Note: the PDK is modified. The flow below ran on ASAP7 with modified .lib files, in which the cells' delays, pin capacitances and power were randomly rescaled. The results are therefore not those of the original ASAP7. The other PDK files (.lef, .gds, wire RC) are unchanged.

===== config.mk =====
export PLATFORM = asap7
export DESIGN_NAME = spi_slave
export DESIGN_NICKNAME = d
export VERILOG_FILES = /design/src/rtl/spi_slave_pkg.sv /design/src/rtl/spi_sync_edge.sv /design/src/rtl/spi_slave.sv
export SDC_FILE = /design/constraint.sdc
export NUM_CORES = 1
export LEC_CHECK = 0
export BC_NLDM_LIB_FILES = /design/modified/asap7sc7p5t_AO_RVT_FF_nldm_211120.lib /design/modified/asap7sc7p5t_INVBUF_RVT_FF_nldm_220122.lib /design/modified/asap7sc7p5t_OA_RVT_FF_nldm_211120.lib /design/modified/asap7sc7p5t_SIMPLE_RVT_FF_nldm_211120.lib /design/modified/asap7sc7p5t_SEQ_RVT_FF_nldm_220123.lib
export BUFFER_PORTS_ARGS = -buffer_cell BUFx2_ASAP7_75t_R
export CORE_ASPECT_RATIO = 0.7
export CORE_MARGIN = 0.75
export CORE_UTILIZATION = 50
export CORNER = BC
export CTS_CLUSTER_DIAMETER = 25
export CTS_CLUSTER_SIZE = 10
export DETAILED_ROUTE_END_ITERATION = 12
export PLACE_DENSITY = 0.77
export REMOVE_ABC_BUFFERS = 1
export SLEW_MARGIN = 20
export SYNTH_ARGS = -nofsm -noshare
export SYNTH_HDL_FRONTEND = slang
export SYNTH_HIERARCHICAL = 1
export SYNTH_MINIMUM_KEEP_SIZE = 0
export SYNTH_SLANG_ARGS = --single-unit

===== constraint.sdc =====
# times in ps, capacitances in fF
create_clock -name inner_clk -period 130 [get_ports inner_clk]
set_input_delay 26 -clock inner_clk [delete_from_list [all_inputs] [get_ports inner_clk]]
set_output_delay 26 -clock inner_clk [all_outputs]
set_load 0.5 [all_outputs]

===== src/rtl/spi_slave_pkg.sv =====
// Shared types and defaults for the SPI responder.
// inner_clk must run at least 8x sclk so each sclk half-period spans the synchroniser delay.
package spi_slave_pkg;

  typedef enum logic [1:0] {
    IDLE       = 2'd0,
    SHIFT      = 2'd1,
    WAIT_DESEL = 2'd2
  } state_t;

  localparam int   SPI_DATA_WIDTH = 16;
  localparam logic SPI_CS_ACTIVE  = 1'b0;
  localparam logic SPI_CPOL       = 1'b0;

  function automatic int cnt_width(input int w);
    return (w > 1) ? $clog2(w) : 1;
  endfunction

endpackage


===== src/rtl/spi_sync_edge.sv =====
// N-stage synchroniser with registered rise/fall pulses aligned to the synchronised level.
module spi_sync_edge #(
  parameter int   STAGES  = 2,
  parameter logic RST_VAL = 1'b0
) (
  input  logic inner_clk,
  input  logic reset,
  input  logic din,
  output logic dout,
  output logic rise,
  output logic fall
);

  logic [STAGES-1:0] sync_q;

  // Pulses compare the value about to enter the last stage with the last stage,
  // so they go high in the same cycle dout takes its new value.
  always_ff @(posedge inner_clk or posedge reset) begin
    if (reset) begin
      sync_q <= {STAGES{RST_VAL}};
      rise   <= 1'b0;
      fall   <= 1'b0;
    end else begin
      sync_q <= {sync_q[STAGES-2:0], din};
      rise   <=  sync_q[STAGES-2] & ~sync_q[STAGES-1];
      fall   <= ~sync_q[STAGES-2] &  sync_q[STAGES-1];
    end
  end

  assign dout = sync_q[STAGES-1];

endmodule


===== src/rtl/spi_slave.sv =====
// SPI responder: oversampled LSB-first frame receive with a preloaded response word.
module spi_slave
  import spi_slave_pkg::*;
#(
  parameter int   DATA_WIDTH  = SPI_DATA_WIDTH,
  parameter logic CS_ACTIVE   = SPI_CS_ACTIVE,
  parameter logic CPOL        = SPI_CPOL,
  parameter int   SYNC_STAGES = 2
) (
  input  logic                  inner_clk,
  input  logic                  reset,
  input  logic                  sclk,
  input  logic                  cs,
  input  logic                  mosi,
  output logic                  miso,
  input  logic [DATA_WIDTH-1:0] tx_data,
  input  logic                  tx_load,
  output logic [DATA_WIDTH-1:0] rx_data,
  output logic                  rx_valid,
  input  logic                  rx_ack,
  output logic                  busy,
  output logic                  frame_err,
  output logic                  overrun
);

  localparam int CNT_W = cnt_width(DATA_WIDTH);

  logic sclk_s, sclk_rise, sclk_fall;
  logic cs_s, cs_rise, cs_fall;
  logic [SYNC_STAGES-1:0] mosi_q;
  logic [SYNC_STAGES:0]   flush_pipe;
  logic mosi_s, cs_act, cs_on, sample, primed;

  state_t state, state_d;
  logic start, step, done, abort;
  logic [CNT_W-1:0]      bit_cnt;
  logic [DATA_WIDTH-1:0] rx_shift, rx_next, tx_shift, tx_hold;

  spi_sync_edge #(.STAGES(SYNC_STAGES), .RST_VAL(CPOL)) u_sclk_sync (
    .inner_clk(inner_clk), .reset(reset), .din(sclk),
    .dout(sclk_s), .rise(sclk_rise), .fall(sclk_fall)
  );

  spi_sync_edge #(.STAGES(SYNC_STAGES), .RST_VAL(~CS_ACTIVE)) u_cs_sync (
    .inner_clk(inner_clk), .reset(reset), .din(cs),
    .dout(cs_s), .rise(cs_rise), .fall(cs_fall)
  );

  // mosi runs through the same depth as sclk so a sample edge sees the matching bit.
  // flush_pipe masks the fake cs edge produced while the chains refill after reset.
  always_ff @(posedge inner_clk or posedge reset) begin
    if (reset) begin
      mosi_q     <= '0;
      flush_pipe <= '0;
    end else begin
      mosi_q     <= {mosi_q[SYNC_STAGES-2:0], mosi};
      flush_pipe <= {flush_pipe[SYNC_STAGES-1:0], 1'b1};
    end
  end

  assign mosi_s  = mosi_q[SYNC_STAGES-1];
  assign primed  = flush_pipe[SYNC_STAGES];
  assign cs_act  = (cs_s == CS_ACTIVE);
  assign cs_on   = CS_ACTIVE ? cs_rise : cs_fall;
  assign sample  = CPOL ? sclk_rise : sclk_fall;
  assign rx_next = {mosi_s, rx_shift[DATA_WIDTH-1:1]};

  always_ff @(posedge inner_clk or posedge reset) begin
    if (reset) state <= IDLE;
    else       state <= state_d;
  end

  always_comb begin
    state_d = state;
    start   = 1'b0;
    step    = 1'b0;
    done    = 1'b0;
    abort   = 1'b0;
    unique case (state)
      IDLE: begin
        // Without a clean select edge at idle sclk (e.g. cs held through reset) sit out the frame.
        if (primed && cs_act) begin
          if (cs_on && (sclk_s == CPOL)) begin
            state_d = SHIFT;
            start   = 1'b1;
          end else begin
            state_d = WAIT_DESEL;
          end
        end
      end
      SHIFT: begin
        if (!cs_act) begin
          abort   = 1'b1;
          state_d = IDLE;
        end else if (sample) begin
          step = 1'b1;
          if (bit_cnt == CNT_W'(DATA_WIDTH-1)) begin
            done    = 1'b1;
            state_d = WAIT_DESEL;
          end
        end
      end
      WAIT_DESEL: if (!cs_act) state_d = IDLE;
      default:    state_d = IDLE;
    endcase
  end

  always_ff @(posedge inner_clk or posedge reset) begin
    if (reset) begin
      miso      <= 1'b0;
      rx_data   <= '0;
      rx_valid  <= 1'b0;
      busy      <= 1'b0;
      frame_err <= 1'b0;
      overrun   <= 1'b0;
      tx_hold   <= '0;
      tx_shift  <= '0;
      rx_shift  <= '0;
      bit_cnt   <= '0;
    end else begin
      frame_err <= abort;
      overrun   <= done & rx_valid & ~rx_ack;
      busy      <= (state_d != IDLE);
      if (tx_load) tx_hold <= tx_data;

      if (start) begin
        tx_shift <= tx_hold;
        rx_shift <= '0;
        bit_cnt  <= '0;
        miso     <= tx_hold[0];
      end else if (step) begin
        rx_shift <= rx_next;
        tx_shift <= tx_shift >> 1;
        bit_cnt  <= bit_cnt + CNT_W'(1);
        miso     <= done ? 1'b0 : tx_shift[1];
      end else if (state_d != SHIFT) begin
        miso <= 1'b0;
      end

      if (done) begin
        rx_data  <= rx_next;
        rx_valid <= 1'b1;
      end else if (rx_ack) begin
        rx_valid <= 1'b0;
      end
    end
  end

endmodule


===== asap7_excerpts/config.mk =====
# From asap7/config.mk (excerpt)
# A value set with ?= is a default, which the design's own settings replace.
export DONT_USE_CELLS          = *x1p*_ASAP7* *xp*_ASAP7*
export DONT_USE_CELLS          += SDF* ICG*
export PLACE_DENSITY ?= 0.60
export MIN_ROUTING_LAYER       ?= M2
export MIN_CLK_ROUTING_LAYER   ?= M4
export MAX_ROUTING_LAYER       ?= M7

===== asap7_excerpts/tech.lef =====
# From asap7/lef/asap7_tech_1x_201209.lef (excerpt)
LAYER M1
  TYPE ROUTING ;
  DIRECTION VERTICAL ;
  PITCH 0.036 ;
  WIDTH 0.018 ;
END M1
LAYER M2
  TYPE ROUTING ;
  DIRECTION HORIZONTAL ;
  WIDTH 0.018 ;
  PITCH 0.045 0.036 ;
END M2
LAYER M3
  TYPE ROUTING ;
  DIRECTION VERTICAL ;
  PITCH 0.036 ;
  WIDTH 0.018 ;
END M3
LAYER M4
  TYPE ROUTING ;
  DIRECTION HORIZONTAL ;
  PITCH 0.048 ;
  WIDTH 0.024 ;
END M4
LAYER M5
  TYPE ROUTING ;
  DIRECTION VERTICAL ;
  PITCH 0.048 ;
  WIDTH 0.024 ;
END M5
LAYER M6
  TYPE ROUTING ;
  DIRECTION HORIZONTAL ;
  PITCH 0.064 ;
  WIDTH 0.032 ;
END M6
LAYER M7
  TYPE ROUTING ;
  DIRECTION VERTICAL ;
  PITCH 0.064 ;
  WIDTH 0.032 ;
  TYPE ROUTING ;
  DIRECTION VERTICAL ;
END M7
# From asap7/lef/asap7sc7p5t_28_R_1x_220121a.lef (excerpt)
SITE asap7sc7p5t
  CLASS CORE ;
  SIZE 0.054 BY 0.270 ;
END asap7sc7p5t

===== asap7_excerpts/setRC.tcl =====
# From asap7/setRC.tcl (excerpt)
# kohm/um and fF/um, for estimates until the routed wires are extracted.
set_layer_rc -layer M2 -resistance 4.62311E-02 -capacitance 1.84542E-01
set_layer_rc -layer M3 -resistance 3.63251E-02 -capacitance 1.53955E-01
set_layer_rc -layer M4 -resistance 2.03083E-02 -capacitance 1.89434E-01
set_layer_rc -layer M5 -resistance 1.93005E-02 -capacitance 1.71593E-01
set_layer_rc -layer M6 -resistance 1.18619E-02 -capacitance 1.76146E-01
set_layer_rc -layer M7 -resistance 1.25311E-02 -capacitance 1.47030E-01
set_wire_rc -signal -resistance 3.23151E-02 -capacitance 1.73323E-01
set_wire_rc -clock -resistance 5.13971E-02 -capacitance 1.44549E-01

===== asap7_excerpts/modified/cells.lib =====
/* Modified .lib (not the original ASAP7 values) */
/* Excerpt of the modified library that the flow read. It holds, for a selection of cell families,
   the type with the most total area after synthesis. It also covers part of the worst setup path
   after synthesis. Delay tables are given for some arcs of that path, cut to the rows and columns
   near its slews and loads. Where several tables fit an arc's edges, the slowest sets its delay;
   tables that set no delay on this path are left out. The other tables are samples, cut to their
   first index points. Units and nominal conditions, the same in each file, are given once.
   Everything else is left out. */
/* /design/modified/asap7sc7p5t_AO_RVT_FF_nldm_211120.lib (modified) */
library (asap7sc7p5t_AO_RVT_FF_nldm_211120) {
  delay_model : table_lookup;
  capacitive_load_unit (1,ff);
  leakage_power_unit : "1pW";
  time_unit : "1ps";
  voltage_unit : "1V";
  input_threshold_pct_fall : 50;
  input_threshold_pct_rise : 50;
  nom_voltage : 0.77;
  output_threshold_pct_fall : 50;
  output_threshold_pct_rise : 50;
  slew_lower_threshold_pct_fall : 10;
  slew_lower_threshold_pct_rise : 10;
  slew_upper_threshold_pct_fall : 90;
  slew_upper_threshold_pct_rise : 90;
  lu_table_template (delay_template_7x7_x1) {
    variable_1 : input_net_transition;
    variable_2 : total_output_net_capacitance;
  }
  cell (AO221x1_ASAP7_75t_R) {
    area : 0.1458;
    leakage_power () {
      value : 102.477;
    }
    pin (Y) {
      direction : output;
      function : "(A1 * A2) + (B1 * B2) + (C)";
      timing () {
        related_pin : "A1";
        timing_sense : positive_unate;
        timing_type : combinational;
        cell_rise (delay_template_7x7_x1) {
          index_1 ("5, 10, 20");
          index_2 ("0.72, 1.44");
          values ( \
            "12.5341, 14.1426", \
            "13.3769, 14.9875", \
            "15.2881, 16.8925" \
          );
        }
      }
    }
    pin (A1) {
      direction : input;
      capacitance : 0.382811;
    }
    pin (A2) {
      direction : input;
      capacitance : 0.357855;
    }
    pin (B1) {
      direction : input;
      capacitance : 0.416418;
    }
    pin (B2) {
      direction : input;
      capacitance : 0.392438;
    }
    pin (C) {
      direction : input;
      capacitance : 0.390121;
    }
  }
}
/* /design/modified/asap7sc7p5t_INVBUF_RVT_FF_nldm_220122.lib (modified) */
library (asap7sc7p5t_INVBUF_RVT_FF_nldm_211120) {
  lu_table_template (delay_template_7x7_x1) {
    variable_1 : input_net_transition;
    variable_2 : total_output_net_capacitance;
  }
  power_lut_template (power_template_7x7_x1) {
    variable_1 : input_transition_time;
    variable_2 : total_output_net_capacitance;
  }
  cell (BUFx2_ASAP7_75t_R) {
    area : 0.0729;
    leakage_power () {
      value : 68.7131;
    }
    pin (Y) {
      direction : output;
      function : "A";
      internal_power () {
        related_pin : "A";
        rise_power (power_template_7x7_x1) {
          index_1 ("5, 10, 20");
          index_2 ("1.44, 2.88, 5.76");
          values ( \
            "0.360491, 0.376942, 0.394403", \
            "0.349701, 0.364026, 0.380648", \
            "0.340539, 0.350547, 0.359451" \
          );
        }
      }
    }
    pin (A) {
      direction : input;
      capacitance : 0.623205;
    }
  }
  cell (BUFx6f_ASAP7_75t_R) {
    area : 0.1458;
    pin (Y) {
      direction : output;
      function : "A";
      timing () {
        related_pin : "A";
        timing_sense : positive_unate;
        timing_type : combinational;
        cell_fall (delay_template_7x7_x1) {
          index_1 ("10, 20, 40, 80");
          index_2 ("2.88, 5.76, 11.52, 23.04");
          values ( \
            "7.21715, 8.09141, 9.5823, 12.2024", \
            "8.87792, 9.76574, 11.2293, 13.848", \
            "11.2615, 12.1986, 13.73, 16.4052", \
            "14.605, 15.624, 17.271, 20.0397" \
          );
        }
      }
    }
    pin (A) {
      direction : input;
      capacitance : 1.43981;
    }
  }
  cell (INVx1_ASAP7_75t_R) {
    area : 0.04374;
    leakage_power () {
      value : 41.7487;
    }
    pin (Y) {
      direction : output;
      function : "!A";
      timing () {
        related_pin : "A";
        timing_sense : negative_unate;
        timing_type : combinational;
        cell_rise (delay_template_7x7_x1) {
          index_1 ("5, 10, 20");
          index_2 ("0.72, 1.44");
          values ( \
            "2.62551, 3.62383", \
            "3.37267, 4.47393", \
            "4.43003, 5.89285" \
          );
        }
      }
    }
    pin (A) {
      direction : input;
      capacitance : 0.731576;
    }
  }
}
/* /design/modified/asap7sc7p5t_OA_RVT_FF_nldm_211120.lib (modified) */
library (asap7sc7p5t_OA_RVT_FF_nldm_211120) {
  lu_table_template (delay_template_7x7_x1) {
    variable_1 : input_net_transition;
    variable_2 : total_output_net_capacitance;
  }
  cell (OA21x2_ASAP7_75t_R) {
    area : 0.10206;
    leakage_power () {
      value : 97.0823;
    }
    pin (Y) {
      direction : output;
      function : "(A1 * B) + (A2 * B)";
      timing () {
        related_pin : "B";
        timing_sense : positive_unate;
        timing_type : combinational;
        when : "(A1 * A2)";
        cell_fall (delay_template_7x7_x1) {
          index_1 ("5, 10, 20");
          index_2 ("1.44, 2.88");
          values ( \
            "9.35078, 10.9137", \
            "10.6014, 12.145", \
            "12.8945, 14.4661" \
          );
        }
      }
    }
    pin (A1) {
      direction : input;
      capacitance : 0.488502;
    }
    pin (A2) {
      direction : input;
      capacitance : 0.512307;
    }
    pin (B) {
      direction : input;
      capacitance : 0.502694;
    }
  }
}
/* /design/modified/asap7sc7p5t_SIMPLE_RVT_FF_nldm_211120.lib (modified) */
library (asap7sc7p5t_SIMPLE_RVT_FF_nldm_250407) {
  lu_table_template (delay_template_7x7) {
    variable_1 : input_net_transition;
    variable_2 : total_output_net_capacitance;
  }
  power_lut_template (power_template_7x7) {
    variable_1 : input_transition_time;
    variable_2 : total_output_net_capacitance;
  }
  cell (AND5x1_ASAP7_75t_R) {
    area : 0.11664;
    cell_leakage_power : 50.6378;
    leakage_power () {
      value : 50.6378;
    }
    pin (Y) {
      direction : output;
      function : "(A * B * C * D * E)";
      timing () {
        related_pin : "A";
        timing_sense : positive_unate;
        timing_type : combinational;
        cell_rise (delay_template_7x7) {
          index_1 ("5, 10");
          index_2 ("5.76, 11.52, 23.04");
          values ( \
            "25.148, 35.5044, 55.313", \
            "25.8966, 36.2457, 56.0635" \
          );
        }
      }
    }
    pin (A) {
      direction : input;
      capacitance : 0.458283;
    }
    pin (B) {
      direction : input;
      capacitance : 0.422042;
    }
    pin (C) {
      direction : input;
      capacitance : 0.420897;
    }
    pin (D) {
      direction : input;
      capacitance : 0.420636;
    }
    pin (E) {
      direction : input;
      capacitance : 0.453928;
    }
  }
  cell (NAND2x1_ASAP7_75t_R) {
    area : 0.08748;
    cell_leakage_power : 59.1485;
    leakage_power () {
      value : 59.1485;
    }
    pin (Y) {
      direction : output;
      function : "(!A) + (!B)";
      timing () {
        related_pin : "A";
        timing_sense : negative_unate;
        timing_type : combinational;
        cell_rise (delay_template_7x7) {
          index_1 ("5, 10, 20");
          index_2 ("0.72, 1.44");
          values ( \
            "6.1264, 7.70819", \
            "7.42124, 9.01248", \
            "9.7125, 11.6058" \
          );
        }
      }
      internal_power () {
        related_pin : "B";
        rise_power (power_template_7x7) {
          index_1 ("5, 10");
          index_2 ("0.72, 1.44");
          values ( \
            "0.385898, 0.421911", \
            "0.351962, 0.383207" \
          );
        }
      }
    }
    pin (A) {
      direction : input;
      capacitance : 1.00345;
    }
    pin (B) {
      direction : input;
      capacitance : 1.00491;
    }
  }
  cell (NOR2x1_ASAP7_75t_R) {
    area : 0.08748;
    cell_leakage_power : 33.4872;
    leakage_power () {
      value : 33.4872;
    }
    pin (Y) {
      direction : output;
      function : "(!A * !B)";
      timing () {
        related_pin : "A";
        timing_sense : negative_unate;
        timing_type : combinational;
        cell_rise (delay_template_7x7) {
          index_1 ("5, 10, 20");
          index_2 ("0.72, 1.44, 2.88");
          values ( \
            "4.73646, 6.05516, 8.63438", \
            "5.58723, 6.94802, 9.54015", \
            "6.68329, 8.30574, 11.186" \
          );
        }
      }
    }
    pin (A) {
      direction : input;
      capacitance : 0.958707;
    }
    pin (B) {
      direction : input;
      capacitance : 0.971687;
    }
  }
  cell (OR2x2_ASAP7_75t_R) {
    area : 0.08748;
    cell_leakage_power : 70.4873;
    leakage_power () {
      value : 70.4873;
    }
    pin (Y) {
      direction : output;
      function : "(A) + (B)";
      timing () {
        related_pin : "B";
        timing_sense : positive_unate;
        timing_type : combinational;
        cell_fall (delay_template_7x7) {
          index_1 ("5, 10");
          index_2 ("1.44, 2.88");
          values ( \
            "13.7913, 15.8715", \
            "15.0583, 17.1422" \
          );
        }
      }
    }
    pin (A) {
      direction : input;
      capacitance : 0.447813;
    }
    pin (B) {
      direction : input;
      capacitance : 0.446193;
    }
  }
  cell (OR4x1_ASAP7_75t_R) {
    area : 0.10206;
    pin (Y) {
      direction : output;
      function : "(A) + (B) + (C) + (D)";
      timing () {
        related_pin : "A";
        timing_sense : positive_unate;
        timing_type : combinational;
        cell_fall (delay_template_7x7) {
          index_1 ("20, 40, 80");
          index_2 ("0.72, 1.44");
          values ( \
            "21.6357, 24.0708", \
            "25.7815, 28.3024", \
            "32.0073, 34.5081" \
          );
        }
      }
    }
    pin (A) {
      direction : input;
      capacitance : 0.512405;
    }
    pin (B) {
      direction : input;
      capacitance : 0.478643;
    }
    pin (C) {
      direction : input;
      capacitance : 0.477621;
    }
    pin (D) {
      direction : input;
      capacitance : 0.491746;
    }
  }
  cell (OR5x1_ASAP7_75t_R) {
    area : 0.11664;
    pin (Y) {
      direction : output;
      function : "(A) + (B) + (C) + (D) + (E)";
      timing () {
        related_pin : "E";
        timing_sense : positive_unate;
        timing_type : combinational;
        cell_fall (delay_template_7x7) {
          index_1 ("5, 10");
          index_2 ("2.88, 5.76");
          values ( \
            "33.8597, 41.0855", \
            "34.5726, 41.7929" \
          );
        }
      }
    }
    pin (A) {
      direction : input;
      capacitance : 0.442525;
    }
    pin (B) {
      direction : input;
      capacitance : 0.407533;
    }
    pin (C) {
      direction : input;
      capacitance : 0.40597;
    }
    pin (D) {
      direction : input;
      capacitance : 0.406286;
    }
    pin (E) {
      direction : input;
      capacitance : 0.438086;
    }
  }
  cell (TIEHIx1_ASAP7_75t_R) {
    area : 0.04374;
    cell_leakage_power : 0.78701;
    leakage_power () {
      value : 0.78701;
    }
    pin (H) {
      direction : output;
      function : "1";
    }
  }
  cell (XNOR2x2_ASAP7_75t_R) {
    area : 0.16038;
    cell_leakage_power : 134.298;
    leakage_power () {
      value : 134.298;
    }
    pin (Y) {
      direction : output;
      function : "(A * B) + (!A * !B)";
      timing () {
        related_pin : "A";
        timing_sense : non_unate;
        timing_type : combinational;
        cell_rise (delay_template_7x7) {
          index_1 ("5, 10, 20");
          index_2 ("1.44, 2.88");
          values ( \
            "11.1971, 12.4215", \
            "11.821, 13.0483", \
            "12.913, 14.1387" \
          );
        }
      }
    }
    pin (A) {
      direction : input;
      capacitance : 0.85497;
    }
    pin (B) {
      direction : input;
      capacitance : 0.801329;
    }
  }
}
/* /design/modified/asap7sc7p5t_SEQ_RVT_FF_nldm_220123.lib (modified) */
library (asap7sc7p5t_SEQ_RVT_FF_nldm_220123) {
  lu_table_template (delay_template_7x7) {
    variable_1 : input_net_transition;
    variable_2 : total_output_net_capacitance;
  }
  power_lut_template (passive_power_template_7x1) {
    variable_1 : input_transition_time;
  }
  cell (DFFASRHQNx1_ASAP7_75t_R) {
    area : 0.37908;
    leakage_power () {
      value : 249.779;
    }
    pin (QN) {
      direction : output;
      function : "IQN";
      timing () {
        related_pin : "CLK";
        timing_sense : non_unate;
        timing_type : rising_edge;
        cell_fall (delay_template_7x7) {
          index_1 ("5, 10");
          index_2 ("2.88, 5.76");
          values ( \
            "35.535, 42.8563", \
            "36.7038, 44.0229" \
          );
        }
      }
    }
    pin (CLK) {
      direction : input;
      capacitance : 0.392459;
      internal_power () {
        when : "(!D * !RESETN * !SETN * !QN)";
        rise_power (passive_power_template_7x1) {
          index_1 ("5, 10");
          values ( \
            "0.4683, 0.461524" \
          );
        }
      }
    }
    pin (D) {
      direction : input;
      capacitance : 0.486275;
    }
    pin (RESETN) {
      direction : input;
      capacitance : 0.626269;
    }
    pin (SETN) {
      direction : input;
      capacitance : 0.908279;
    }
    ff (IQN,IQNN) {
      clear : "!SETN";
      clocked_on : "CLK";
      next_state : "!D";
      preset : "!RESETN";
    }
  }
}

The following results are with the modified .lib, not the original.
# --- Yosys cells after proc, flatten, opt, wreduce, memory -nomap -nowiden ---
# Index checks and enable logic that the tools add are counted.
# Widths: inputs -> output; s select.
word_totals:
  out_inout_bits: 21
  ff_bits: 86
  inputBits: 23
  elab_cells: 69
op_classes:
  eq_ne: 4
  bitwise: 9
  add_sub_neg: 1
  n_mux: 31
  reduce_logical: 7
op_table:
  columns: ["cell", "n"]
  rows:
  - ["$mux 16", 4]
  - ["$mux 1", 18]
  - ["$mux 2", 6]
  - ["$mux 4", 2]
  - ["$pmux 2 s3", 1]
  - ["$reduce_bool 2->1", 3]
  - ["$not 1->1", 5]
  - ["$add 4x1->4 const B", 1]
  - ["$and 1x1->1", 4]
  - ["$eq 4x4->1 const B", 1]
  - ["$reduce_bool 3->1", 1]
  - ["$eq 2x1->1 const B", 1]
  - ["$eq 2x2->1 const B", 1]
  - ["$logic_and 1x1->1", 2]
  - ["$logic_not 2->1", 1]
  - ["$ne 2x1->1 const B", 1]

# --- Longest topological paths before layout ---
depth:
  word_depth: 9
  depth_mapped: 8
  ltp_nobuf: 5

# --- Hierarchy ---
# Netlist, hierarchy kept.
modules_own_cells:
  columns: ["module", "seq_area_each_um2", "area_each_um2", "cells_each", "instances"]
  rows:
  - ["spi_slave", 29.568, 52.940, 341, 1]
  - ["spi_sync_edge", 1.516, 2.129, 12, 2]

# --- Worst setup path after synthesis ---
# No wires, ideal clock.
synth_path:
  path_type: "register to register"
  start: "register bit_cnt[0]"
  end: "register rx_data[1]"
  arrival_time_ps: 127.6
  path_buffers: 1
  period_less_slack_ps: 131.2
  t_required_ps: 126.4
  path_slack_ps: -1.2
  setup_time_ps: 3.6
  stages_incl_launch_ff: 6
  path_cell_list: "DFFASRHQNx1 > OR4x1 > OR5x1 > BUFx6f > OR2x2 > OA21x2"
synth_between:
  elab_chain_cells: 5
synth_lines:
  columns: ["element", "line", "text"]
  rows:
  - ["from (decl)", "spi_slave.sv:36", "logic [CNT_W-1:0] bit_cnt;"]
  - ["from (signal assigned)", "spi_slave.sv:134", "bit_cnt <= bit_cnt + CNT_W'(1);"]
  - ["$eq 4x4->1", "spi_slave.sv:97", "if (bit_cnt == CNT_W'(DATA_WIDTH-1)) begin"]
  - ["$mux 1", "spi_slave.sv:97", null]
  - ["$mux 1", "spi_slave.sv:95", "end else if (sample) begin"]
  - ["$mux 1", "spi_slave.sv:92", "if (!cs_act) begin"]
  - ["$mux 1", "spi_slave.sv:79", "unique case (state)"]
  - ["to (signal assigned)", "spi_slave.sv:141", "rx_data <= rx_next;"]
  - ["to (decl)", "spi_slave.sv:18", "output logic [DATA_WIDTH-1:0] rx_data,"]
# Every way passes these cells.
# A chain may end at the register's enable or synchronous reset.

# --- Worst setup path after layout ---
layout_path:
  start: "register bit_cnt[2]"
  end: "register rx_data[4]"
# Same word-level chain as after synthesis.

# --- Use of the excerpt's cells after synthesis ---
synth_cell_usage:
  columns: ["lib_cell", "n", "area_um2"]
  rows:
  - ["DFFASRHQNx1", 86, 32.601]
  - ["NAND2x1", 34, 2.974]
  - ["BUFx2", 39, 2.843]
  - ["OA21x2", 26, 2.654]
  - ["INVx1", 54, 2.362]
  - ["AO221x1", 16, 2.333]
  - ["AND5x1", 15, 1.750]
  - ["NOR2x1", 10, 0.875]
  - ["OR2x2", 9, 0.787]
  - ["OR4x1", 3, 0.306]
  - ["XNOR2x2", 1, 0.160]
  - ["BUFx6f", 1, 0.146]
  - ["TIEHIx1", 3, 0.131]
  - ["OR5x1", 1, 0.117]
  - ["other types (11)", 67, 7.159]
  - ["total", 365, 57.197]

# --- Slew, load and delay along the worst setup path after synthesis ---
# No wires, ideal clock.
synth_path_start:
  path_type: "register to register"
  launch_clk_at_ps: 0.0
synth_path_arcs:
  columns: ["lib_cell", "pins", "edges", "input_transition_ps", "fanout", "load_fF", "cell_delay_ps"]
  rows:
  - ["DFFASRHQNx1", "CLK->QN", "rise->fall", 0.0, 4, 3.29, 35.4]
  - ["OR4x1", "A->Y", "fall->fall", 21.9, 2, 0.95, 22.8]
  - ["OR5x1", "E->Y", "fall->fall", 9.5, 7, 4.11, 37.6]
  - ["BUFx6f", "A->Y", "fall->fall", 24.2, 10, 8.15, 10.9]
  - ["OR2x2", "B->Y", "fall->fall", 5.8, 1, 0.50, 12.6]
  - ["OA21x2", "B->Y", "fall->fall", 4.8, 1, 0.48, 8.3]
synth_path_end:
  arrival_time_ps: 127.6
  t_required_ps: 126.4
  path_slack_ps: -1.2

The following results are with the modified .lib, not the original.
==> results.ini <==
[worst_setup_path]
timing.rr.end=rx_data[4]$_DFFE_PP0P_
r2r_start=bit_cnt[2]$_DFFE_PP0P_
reg2regPathDepth=5
crit_required_ps=151
worst-r2r-setup-slack_ps=4
cp-start-kind=flop
critPathCaptureType=flop
crit_fanout=16
worstPathArrival_ps=147
critical_path_class=reg2reg

[route]
wl_m2_um=362
vias_per_cell=6.495
dr.pass1.iters=4
initialDrtViolationCount=86
totalWireLength_um=887
drc_errors=0
wl_m3_um=406
wl_m4_um=91
vias=3546
wl_per_cell_um=1.625
ant_nets=0

[sta]
rsz0062_at_grt=false
worst_slack_ps=4.496
slew_viol_final=0
fmax_mhz=7968
period_needed_ps=125.5
setup_viol=0
max_slew_margin_pct=81.04
worst_pin_slew_ps=60.67
setup_tns_ps=0
fin_skew_ps=1.887
fin_crit_sh_pct=96.54
hold_viol=0

[clocking]
cts.sinks=84
cts.clk_slew.worst_paths_ps=10
cts.htree.levels=3
cts_tree=done
cts-root-buf=BUFx4
cts_setup_buffers=0
clockBufferDepth=2
clk_latency_ps=25
cts_buffers=9

[placed_design]
place_area_um2=63.35
place_ws_ps=6.907
hpwl_um=631.5
portBuffers=43
place_congestion=0.5735

[floorplanning]
die_h_um=10.36
initial_core_util_pct=51.35
coreArea_um2=109.2
rows=32
dieWidth_um=14.16
die_area_um2=146.6
num_io_pins=44

[global_routing]
grt_pass1_wl_um=1497
track_usage_pct=7.971
grt_max_degree=45
grt.overflow.total=0
grt_pass1_vias=3257

[final_layout]
area_growth_pct=16.72
fin_nets=500
drive_gt1_share_pct=29.46
design_area_um2=65.44
final_core_util_pct=59.94
num-fill-cells=579
num_antenna_cells=0

[flow_run]
drv_cap=0

[logic_synthesis]
synth_warnings=34
syn_area_per_cell_um2=0.1562
syn_inst=359
syn-cell-area_um2=56.06

[pwr]
vdd_ir_drop_max_uv=9558
p_leak_uw=0.02987
total_power_uw=2296
powerDensity_nw_per_um2=35090

[min_path]
hp-class=in2async

[run_status]
outcome=finished clean

## what timing repair did
action,in CTS,in global routing
resized for setup,0,0
hold buffers,4,0
hold endpoints to repair,9,0
endpoints found under the setup margin,0,0
## critical path, stage by stage, from the launching register on
cell and delay [ps]:
DFFASRHQNx1 33, OR4x1 24, OR5x1 30, BUFx6f 9, OR2x2 14, OA21x2 8
## routing by layer
| layer | vias to the layer above | track usage [%] | share of wire [%] |
|---|---|---|---|
| M1 | 1338 | - | - |
| M2 | 1967 | 19.79 | 41 |
| M3 | 207 | 14.48 | 46 |
| M4 | 34 | 2.983 | 10 |
| M5 | 0 | 2.400 | 2.9 |
| M6 | 0 | 0 | 0 |
| M7 | - | 0 | 0 |
## final cells by class
cell class	instances	area [µm²]	area share, %
multi-input cells	176	18.53	28.32
well taps	64	1.866	2.852
tie cells	85	3.718	5.682
clock inverters	3	0.2187	0.3342
repair buffers	65	5.118	7.821
inverters	56	2.566	3.922
clock buffers	13	1.575	2.406
flip-flops and latches	84	31.84	48.66
## registers in the layout (all words and copies together) (netlist names)
signal	count
tx_shift	15
busy	1
u_cs_sync/sync_q	2
rx_data	16
rx_shift	15
frame_err	1
u_sclk_sync/fall	1
flush_pipe	3
miso	1
rx_valid	1
bit_cnt	4
tx_hold	16
u_cs_sync/fall	1
mosi_q	2
u_sclk_sync/sync_q	2
overrun	1
state	2
## layout by cell type, fill, tap and decap left out, drive strengths merged
cell type   n
INV        59
OA211      16
XNOR2       1
OAI21      16
BUF        78
NAND2      34
NOR2       10
DFFASRHQN  84
AO32        1
TIEHI      85
AO221      16
OR4         3
AOI21       2
OAI22       1
AND4        3
AO21       11
AND3        6
AND2        5
OR5         1
AND5       15
OA21       26
OR2         9
## power breakdown
group | leakage (µW) | total, µW | switching [µW] | internal [µW]
registers | 0.0121 | 1220 | 62.0 | 1160
clock network | 0.00119 | 783 | 288 | 495
logic | 0.0166 | 289 | 129 | 160
## stage by stage
step | std cells | hold WS (ps)
2_1_floorplan | 401 | 14.46
3_3_place_gp | 526 | 21.55
3_5_place_dp | 526 | 21.60
4_1_cts | 546 | 2.089
5_1_grt | 546 | 2.418
6_report | 546 | 3.765
## worst max path at each step
| stage | endpoint | slack (ps) | from | cells past startpoint |
|---|---|---|---|---|
| 2_1_floorplan | rx_data[10]$_DFFE_PP0P_ | -51 | state[1]$_DFF_PP0_ | 4 |
| 3_3_place_gp | rx_data[7]$_DFFE_PP0P_ | 9 | bit_cnt[2]$_DFFE_PP0P_ | 5 |
| 3_5_place_dp | rx_data[8]$_DFFE_PP0P_ | 7 | bit_cnt[2]$_DFFE_PP0P_ | 5 |
| 4_1_cts | rx_data[8]$_DFFE_PP0P_ | 5 | bit_cnt[2]$_DFFE_PP0P_ | 5 |
| 5_1_grt | rx_data[5]$_DFFE_PP0P_ | 0.7 | bit_cnt[2]$_DFFE_PP0P_ | 5 |
| 6_report | rx_data[4]$_DFFE_PP0P_ | 4 | bit_cnt[2]$_DFFE_PP0P_ | 5 |
Note: power is estimated with default switching activity, not from simulation.
